## config.mk

```make
export PLATFORM = asap7
export DESIGN_NAME = bit_stream_serializer
export DESIGN_NICKNAME = d
export VERILOG_FILES = /design/src/rtl/bit_stream_serializer.sv
export SDC_FILE = /design/constraint.sdc
export NUM_CORES = 1
export LEC_CHECK = 0
export BUFFER_PORTS_ARGS = -buffer_cell BUFx4_ASAP7_75t_R
export CAP_MARGIN = 40
export CORE_ASPECT_RATIO = 1.2
export CORE_UTILIZATION = 50
export CORNER = WC
export CTS_BUF_LIST = BUFx2_ASAP7_75t_R
export CTS_CLUSTER_DIAMETER = 8
export DETAILED_ROUTE_END_ITERATION = 6
export PLACE_DENSITY = 0.72
export SLEW_MARGIN = 20
export SYNTH_ARGS = -nofsm -noshare
export SYNTH_HDL_FRONTEND = slang
export SYNTH_SLANG_ARGS = --single-unit
```

## constraint.sdc

```tcl
# times in ps, capacitances in fF
create_clock -name clk -period 1360 [get_ports clk]
set_clock_uncertainty 15 [all_clocks]
set_input_delay 272 -clock clk [delete_from_list [all_inputs] [get_ports clk]]
set_output_delay 272 -clock clk [all_outputs]
set_load 5 [all_outputs]
```

## src/rtl/bit_stream_serializer.sv

```systemverilog
// Parallel-to-serial shifter with programmable bit period and valid/ready intake.
// Emits MSB first, one bit_en strobe per bit, and chains back-to-back words with no gap.
module bit_stream_serializer #(
  parameter int WIDTH = 8,
  parameter int DIV_W = 8
) (
  input  logic             clk,
  input  logic             rst_n,
  input  logic [WIDTH-1:0] data_in,
  input  logic             data_valid,
  output logic             data_ready,
  input  logic [DIV_W-1:0] div,
  output logic             sig_out,
  output logic             bit_en,
  output logic             busy,
  output logic             done
);

  localparam int IDX_W = (WIDTH > 2) ? $clog2(WIDTH) : 1;
  localparam logic [IDX_W-1:0] LAST_IDX = IDX_W'(WIDTH - 1);

  typedef enum logic {
    IDLE  = 1'b0,
    SHIFT = 1'b1
  } state_t;

  state_t           state_q, state_d;
  logic [WIDTH-1:0] shift_q, shift_d;
  logic [DIV_W-1:0] cnt_q, cnt_d;
  logic [IDX_W-1:0] bit_idx_q, bit_idx_d;
  logic [DIV_W-1:0] div_q, div_d;
  logic             done_q, done_d;

  logic             last;
  logic             accept;

  // Outputs depend on registers only, so downstream logic sees no input-to-output path
  // except data_ready -> data_valid handshake timing on the source side.
  always_comb begin
    busy       = (state_q == SHIFT);
    bit_en     = (state_q == SHIFT) && (cnt_q == div_q);
    last       = bit_en && (bit_idx_q == LAST_IDX);
    data_ready = (state_q == IDLE) || last;
    accept     = data_valid && data_ready;
    sig_out    = (state_q == SHIFT) ? shift_q[WIDTH-1] : 1'b0;
    done       = done_q;
  end

  always_comb begin
    state_d   = state_q;
    shift_d   = shift_q;
    cnt_d     = cnt_q;
    bit_idx_d = bit_idx_q;
    div_d     = div_q;
    done_d    = 1'b0;

    case (state_q)
      IDLE: begin
        if (accept) begin
          state_d   = SHIFT;
          shift_d   = data_in;
          div_d     = div;
          cnt_d     = '0;
          bit_idx_d = '0;
        end
      end

      SHIFT: begin
        if (last) begin
          // Reload on the final bit edge so the next word's MSB follows without a gap.
          if (accept) begin
            shift_d   = data_in;
            div_d     = div;
            cnt_d     = '0;
            bit_idx_d = '0;
          end else begin
            state_d   = IDLE;
            cnt_d     = '0;
            bit_idx_d = '0;
            done_d    = 1'b1;
          end
        end else if (bit_en) begin
          cnt_d     = '0;
          shift_d   = {shift_q[WIDTH-2:0], 1'b0};
          bit_idx_d = bit_idx_q + IDX_W'(1);
        end else begin
          cnt_d = cnt_q + DIV_W'(1);
        end
      end

      default: state_d = IDLE;
    endcase
  end

  always_ff @(posedge clk or negedge rst_n) begin
    if (!rst_n) begin
      state_q   <= IDLE;
      shift_q   <= '0;
      cnt_q     <= '0;
      bit_idx_q <= '0;
      div_q     <= '0;
      done_q    <= 1'b0;
    end else begin
      state_q   <= state_d;
      shift_q   <= shift_d;
      cnt_q     <= cnt_d;
      bit_idx_q <= bit_idx_d;
      div_q     <= div_d;
      done_q    <= done_d;
    end
  end

endmodule

```

Word-level counts from Yosys, hierarchy flattened
Index checks and enable logic that the tools add are counted.

operators by class
  reductions and logical operators = 5
  add/sub/neg operators = 2
  bitwise logic cells = 1
  eq/ne operators = 5
  muxes and demuxes = 22

operator list
  operator             number
  $mux 8               8
  $pmux 8 s2           3
  $mux 3               3
  $add 8x1->8 const B  1
  $eq 8x8->1           1
  $mux 1               6
  $pmux 3 s2           1
  $add 3x1->3 const B  1
  $eq 3x3->1 const B   1
  $logic_and 1x1->1    3
  $ne 3x2->1 const B   1
  $ne 2x1->1 const B   1
  $ne 2x2->1 const B   1
  $pmux 1 s2           1
  $reduce_and 2->1     1
  $logic_or 1x1->1     1
  $not 1->1            1

storage, ports and cells
  word-level logic and storage cells = 41
  output and inout bits = 5
  input port bits = 19
  flip-flop bits (word level) = 29

Logic depth before layout (Yosys ltp)
Gate-level depths: netlist (run 1).

  depth after elaboration = 8
  gate-level depth with buffers = 8

Worst setup path after synthesis (run 1)
No wires, ideal clock.

  kind = reg2out
  start point = register cnt_q[7]
  end point = output port data_ready
  slack = 732.6 ps
  data arrival time = 340.4 ps
  stages on the path, launching flop included = 7
  data required time = 1073.0 ps
  cells stage by stage = DFFASRHQNx1 > XOR2x1 > AO221x1 > OR2x2 > NOR2x2 > AO21x1 > BUFx3

between the ends
  longest elaborated chain between the ends = 4

ends and longest elaborated chain
  what                    RTL line  source
  from (decl)             29        logic [DIV_W-1:0] cnt_q, cnt_d;
  from (signal assigned)  106       cnt_q <= cnt_d;
  $eq 8x8->1              41        bit_en = (state_q == SHIFT) && (cnt_q == div_q);
  $logic_and 1x1->1       41
  $logic_and 1x1->1       42        last = bit_en && (bit_idx_q == LAST_IDX);
  $logic_or 1x1->1        43        data_ready = (state_q == IDLE) || last;
  to (decl)               11        output logic data_ready,

No other way between the ends.

Worst setup path in the final report (run 1)
  start point = register cnt_q[3]
  end point = output port bit_en

between the ends
  longest elaborated chain between the ends = 2

ends and longest elaborated chain
  what               RTL line  source
  $eq 8x8->1         41
  $logic_and 1x1->1  41
  to (decl)          14        output logic bit_en,

No other way between the ends.

==> metrics.yaml, run 1 <==
floorplan:
  die_w_microns: 8.20
  initial_core_util_pct: 51.4
  io_pins: 24
  rows: 27
  fp.dieArea_sq_um: 77.4
  die_height_microns: 9.44
  core_sq_um: 44.9
timing:
  slew_headroom_pct: 38.8
  fin_crit_sh_pct: 55.4
  worst_pin_slew_ps: 196
  timing.fmax_ghz: 1.33
  rsz0062_at_grt: "no"
  finalCriticalPeriod_ps: 754
  setup_viol: 0
  drv_slew: 0
  fin_setup_tns_ps: 0
  hold_viol: 0
setup_path:
  cp.arrival_ps: 467
  crit_fanout: 6
  cpMaxStageDelayCell: "DFFASRHQNx1"
  endpoint_kind: "output port"
  critPathLaunchType: "flop"
  required_ps: 1073
  crit_path_max_incr_delay_ps: 122
  critical_path_class: "flop to output port"
  crit_chain: "INVx1, AO22x1, OR3x2, OR3x1, INVx2, BUFx4"
drt:
  vias_per_cell: 5.81
  drc_errors: 0
  vias: 1435
  dr.pass1.iters: 2
  avgRoutedWirePerCell_microns: 1.55
  ant_nets: 0
  drtIter0Drc: 21
  totalWireLength_microns: 383
clock_tree:
  path_clk_slew_ps: 42
  clockBufferDepth: 2
  postCtsHoldBufs: 0
  htree_levels: 2
  cts_resized: 0
  root_buffer: "BUFx2"
  cts_setup_buffers: 0
  numCtsBuffers: 5
  clock-sinks: 29
  cts_tree: "done"
  clkLatencyLatePin_ps: 73
yosys:
  ys_types: 34
  ys_seq_area_share_pct: 47.7
  ys_ff_latch: 29
  netlist_area_sq_um: 23.1
  yosys_warnings: 1
  synth_area_per_cell_sq_um: 0.165
  postSynthCellCount: 140
pwr:
  pwr-share-seq_pct: 50.1
  switching_power_mw: 0.0174
  power_mw: 0.0517
  max-vdd-ir-drop_mv: 0.453
  internal_power_mw: 0.0340
  clockPowerShare_pct: 20.0
  swShare_pct: 33.6
  power_frac_comb_pct: 30.0
  powerDensity_mw_per_mm2: 1840
  leakage_nw: 261
global_route:
  overflow: 0
  grt_pass1_wl_microns: 629
  m4_usage_pct: 2.62
  grt_max_degree: 30
  grt_usage_pct: 6.55
  grt_util_m2_pct: 14.6
  busiest_layer: "M2"
  grt_pass1_vias: 1340
  grtUsagem3_pct: 12.3
place:
  io_buffers: 23
  dp_hpwl_microns: 284
  post_dp_cell_area_sq_um: 27.5
  gp_congestion: 0.514
finish:
  final_nets: 211
  mostFrequentLayoutCells: "DFFASRHQNx1, TIEHIx1, BUFx4, INVx1, NAND2x1"
  final_area_sq_um: 28.0
  antenna-diode-count: 0
  syn2layout_area_growth_pct: 21.6
  drive_gt1_share_pct: 32.1
status:
  outcome: "finished, final reports clean"
flow_run:
  drv_cap: 0
hold_path:
  min_path_type: "flop to flop"
logic make-up after synthesis:
group	after synthesis	share of synthesized area, %
buffers and inverters	20	5.94
other	1	0.190
and+or+nand+nor	50	21.2
AOI/OAI and AO/OA	30	17.8
DFF	29	47.7
xor gates and xnor gates	10	7.14
path summary, 6_finish.rpt:
kind,start,endpoint,slack (ps),cells past startpoint
min in group asynchronous,rst_n,shift_q[4],195,1
hold / removal,shift_q[2],shift_q[3],75,1
hold reg to reg,shift_q[2],shift_q[3],75,1
setup / recovery,cnt_q[3],bit_en,606,6
setup reg to reg,cnt_q[7],div_q[6],859,6
max in group asynchronous,rst_n,cnt_q[7],1099,1
state kept, by name, indices dropped and copies added (netlist names):
signal,cells
shift_q,8
div_q,8
done,1
cnt_q,8
bit_idx_q,3
busy,1
layer usage:
metal  routed length, microns  vias up
M1                          -      549
M6                          0        0
M7                          0        -
M2                        155      802
M5                         18        0
M4                         21       18
M3                        188       66
cells in the mapped netlist:
| library cell | n | share of area, % |
|---|---|---|
| AOI211x1 | 1 | 0.76 |
| NOR2x2 | 5 | 3.2 |
| OR5x1 | 2 | 1.0 |
| BUFx3 | 2 | 0.76 |
| AOI221x1 | 7 | 6.2 |
| AND4x1 | 2 | 0.88 |
| BUFx6f | 1 | 0.63 |
| OAI21x1 | 4 | 2.0 |
| AO21x1 | 4 | 1.5 |
| AO22x1 | 1 | 0.57 |
| OAI22x1 | 1 | 0.63 |
| BUFx2 | 2 | 0.63 |
| NAND3x1 | 1 | 0.70 |
| DFFASRHQNx1 | 29 | 48 |
| NAND2x1 | 12 | 4.6 |
| AO221x1 | 1 | 0.63 |
| TIEHIx1 | 1 | 0.19 |
| INVx1 | 12 | 2.3 |
| XOR2x1 | 1 | 0.76 |
| OR2x2 | 3 | 1.1 |
| NOR2x1 | 11 | 4.2 |
| AO32x1 | 1 | 0.51 |
| OA31x2 | 1 | 0.95 |
| AND2x2 | 3 | 1.1 |
| INVx2 | 2 | 0.51 |
| OA211x2 | 1 | 0.51 |
| BUFx12f | 1 | 1.1 |
| OR3x1 | 4 | 1.5 |
| XNOR2x2 | 7 | 4.9 |
| XNOR2x1 | 2 | 1.5 |
| AND3x1 | 2 | 0.76 |
| OA21x2 | 8 | 3.5 |
| OR4x1 | 4 | 1.8 |
| OR3x2 | 1 | 0.44 |
worst max-delay path: cells and delay by family, from the launching register on:
kind            cells  cell delay, ps
compound gates      1              44
buf+inv             3              98
simple gates        2             131
flops               1             122
power groups by stage:
stage               Combinational (mW)  Clock [mW]  Sequential, mW
detailed placement              0.0154           0          0.0263
global placement                0.0153           0          0.0262
floorplan                       0.0128           0          0.0258
CTS                             0.0155      0.0106          0.0258
finish                          0.0155      0.0103          0.0259
global route                    0.0163      0.0112          0.0261
final cells by class:
class | instances | area [sq um]
Fill cell | 243 | 16.8
Sequential cell | 29 | 11.0
Multi-Input combinational cell | 90 | 10.7
Timing Repair Buffer | 23 | 2.35
Tap cell | 54 | 1.57
Tie cell | 29 | 1.27
Inverter | 14 | 0.642
Clock buffer | 6 | 0.437
Clock inverter | 2 | 0.117
through the flow:
step	setup WS (ps)	hold WS, ps	utilization, %	instances
global route	585	80.0	62.5	247
floorplan	733	70.7	-	168
finish	606	75.1	62.5	247
CTS	603	75.8	62.5	247
global placement	694	73.5	61.2	239
detailed placement	694	75.4	61.2	239
No activity file was read; power rests on OpenSTA's default activity.
==> run 2, diff against run 1 <==
==> constraint.sdc (replaced) <==
# times in ps, capacitances in fF
create_clock -name clk -period 750 [get_ports clk]
set_clock_uncertainty 15 [all_clocks]
set_input_delay 150 -clock clk [delete_from_list [all_inputs] [get_ports clk]]
set_output_delay 150 -clock clk [all_outputs]
set_load 5 [all_outputs]
==> run 2 against run 1 <==
Effect of this change: combinational power is 80% higher; count of clock-buffer cells in the layout stayed put; wire length is 1.0% lower; power is 79% higher; flip-flop and latch count stayed put; worst setup slack worse by 490 ps; worst hold slack worse by 1.8 ps.
==> metrics.yaml, run 2 (synthesis gave the netlist of run 1 again) <==
drt:
  wl_m3_microns: 180
  wl_m2_microns: 155
  avgRoutedWirePerCell_microns: 1.54
  dr.pass1.iters: 2
  ant_nets: 0
  drc_errors: 0
  vias: 1445
  vias_per_cell: 5.87
  totalWireLength_microns: 379
  drtIter0Drc: 9
  m4_length_microns: 27
finish:
  top_regs: "cnt_q: 8 flops, div_q: 8 flops, shift_q: 8 flops"
  antenna-diode-count: 0
  final_nets: 211
  fillers: 243
  syn2layout_area_growth_pct: 21.3
  mostFrequentLayoutCells: "DFFASRHQNx1, TIEHIx1, BUFx4, INVx1, NAND2x1"
  drive_gt1_share_pct: 31.8
setup_path:
  critical_path_class: "flop to output port"
  cp.arrival_ps: 466
  endpoint_kind: "output port"
  required_ps: 585
  critPathLaunchType: "flop"
  crit_fanout: 6
global_route:
  grt_usage_pct: 6.62
  grt_pass1_wl_microns: 636
  grt_pass1_vias: 1381
  overflow: 0
  grt_max_degree: 30
timing:
  rsz0062_at_grt: "no"
  setup_viol: 0
  finalCriticalPeriod_ps: 631
  fin_setup_tns_ps: 0
  slew_headroom_pct: 39.2
  hold_viol: 0
  worst_pin_slew_ps: 195
  timing.fmax_ghz: 1.58
  setup_slack_ps: 119
  fin_crit_sh_pct: 84.2
  drv_slew: 0
place:
  io_buffers: 23
  gp_congestion: 0.514
  dp_slack_ps: 206
  dp_hpwl_microns: 282
pwr:
  powerDensity_mw_per_mm2: 3310
  max-vdd-ir-drop_mv: 0.784
  leakage_nw: 261
floorplan:
  core_sq_um: 44.9
  die_w_microns: 8.20
  io_pins: 24
  initial_core_util_pct: 51.4
  fp.dieArea_sq_um: 77.4
  die_height_microns: 9.44
  rows: 27
clock_tree:
  path_clk_slew_ps: 39
  htree_levels: 2
  root_buffer: "BUFx2"
  cts_resized: 0
  cts_setup_buffers: 0
  cts_tree: "done"
  clockBufferDepth: 2
  clock-sinks: 29
  clkLatencyLatePin_ps: 74
  postCtsHoldBufs: 0
  numCtsBuffers: 5
status:
  outcome: "finished, final reports clean"
flow_run:
  drv_cap: 0
hold_path:
  min_path_type: "input port to async pin"
## run 2: cell count changes in the layout (fill, tap and decap cells not counted), sizes merged
| cell | before | now |
|---|---|---|
| INV | 16 | 15 |
## run 2: final cells by class
cell class / count / area, sq um / share of cell area (%)
Inverter: 14 / 0.642 / 2.29
Tie cell: 29 / 1.27 / 4.53
Tap cell: 54 / 1.57 / 5.63
Sequential cell: 29 / 11.0 / 39.3
Clock inverter: 1 / 0.0583 / 0.208
Multi-Input combinational cell: 90 / 10.7 / 38.1
Clock buffer: 6 / 0.437 / 1.56
Timing Repair Buffer: 23 / 2.35 / 8.39
## run 2: path summary, 6_finish.rpt
check	slack [ps]	end	startpoint	depth (start not counted)
worst min-delay path	73	shift_q[4]	rst_n	1
worst min register to register	77	shift_q[1]	shift_q[0]	1
worst max register to register	248	div_q[6]	cnt_q[7]	6
min in group clk	77	shift_q[1]	shift_q[0]	1
max in group asynchronous	609	cnt_q[3]	rst_n	1
worst max-delay path	119	bit_en	cnt_q[3]	6
## run 2: where the power goes
group          internal, mW  switching [mW]  total, mW
Sequential           0.0394         0.00729     0.0467
Clock               0.00659          0.0113     0.0179
Combinational        0.0155          0.0122     0.0279
## run 2: critical path, stage by stage, from the launching register on
cell and delay, ps:
DFFASRHQNx1 121, INVx1 32, AO22x1 44, OR3x2 68, OR3x1 63, INVx2 21, BUFx4 45
## run 2: through the flow
step	area, sq um	total power [mW]	hold WS [ps]	util [%]	cells
2_1_floorplan	24.3	0.0697	70.7	-	168
3_3_place_gp	27.5	0.0751	73.5	61.2	239
3_5_place_dp	27.5	0.0754	75.4	61.2	239
4_1_cts	28.0	0.0930	72.2	62.3	246
5_1_grt	28.0	0.0959	69.3	62.3	246
6_report	28.0	0.0925	73.3	62.3	246
## run 2: metal layers
| layer | up-vias | GRT usage (%) | share of wire, % |
|---|---|---|---|
| M4 | 22 | 2.68 | 7.1 |
| M5 | 0 | 2.91 | 4.2 |
| M1 | 545 | - | - |
| M3 | 64 | 12.2 | 47 |
| M2 | 814 | 15.0 | 41 |
| M6 | 0 | 0 | 0 |
| M7 | - | 0 | 0 |
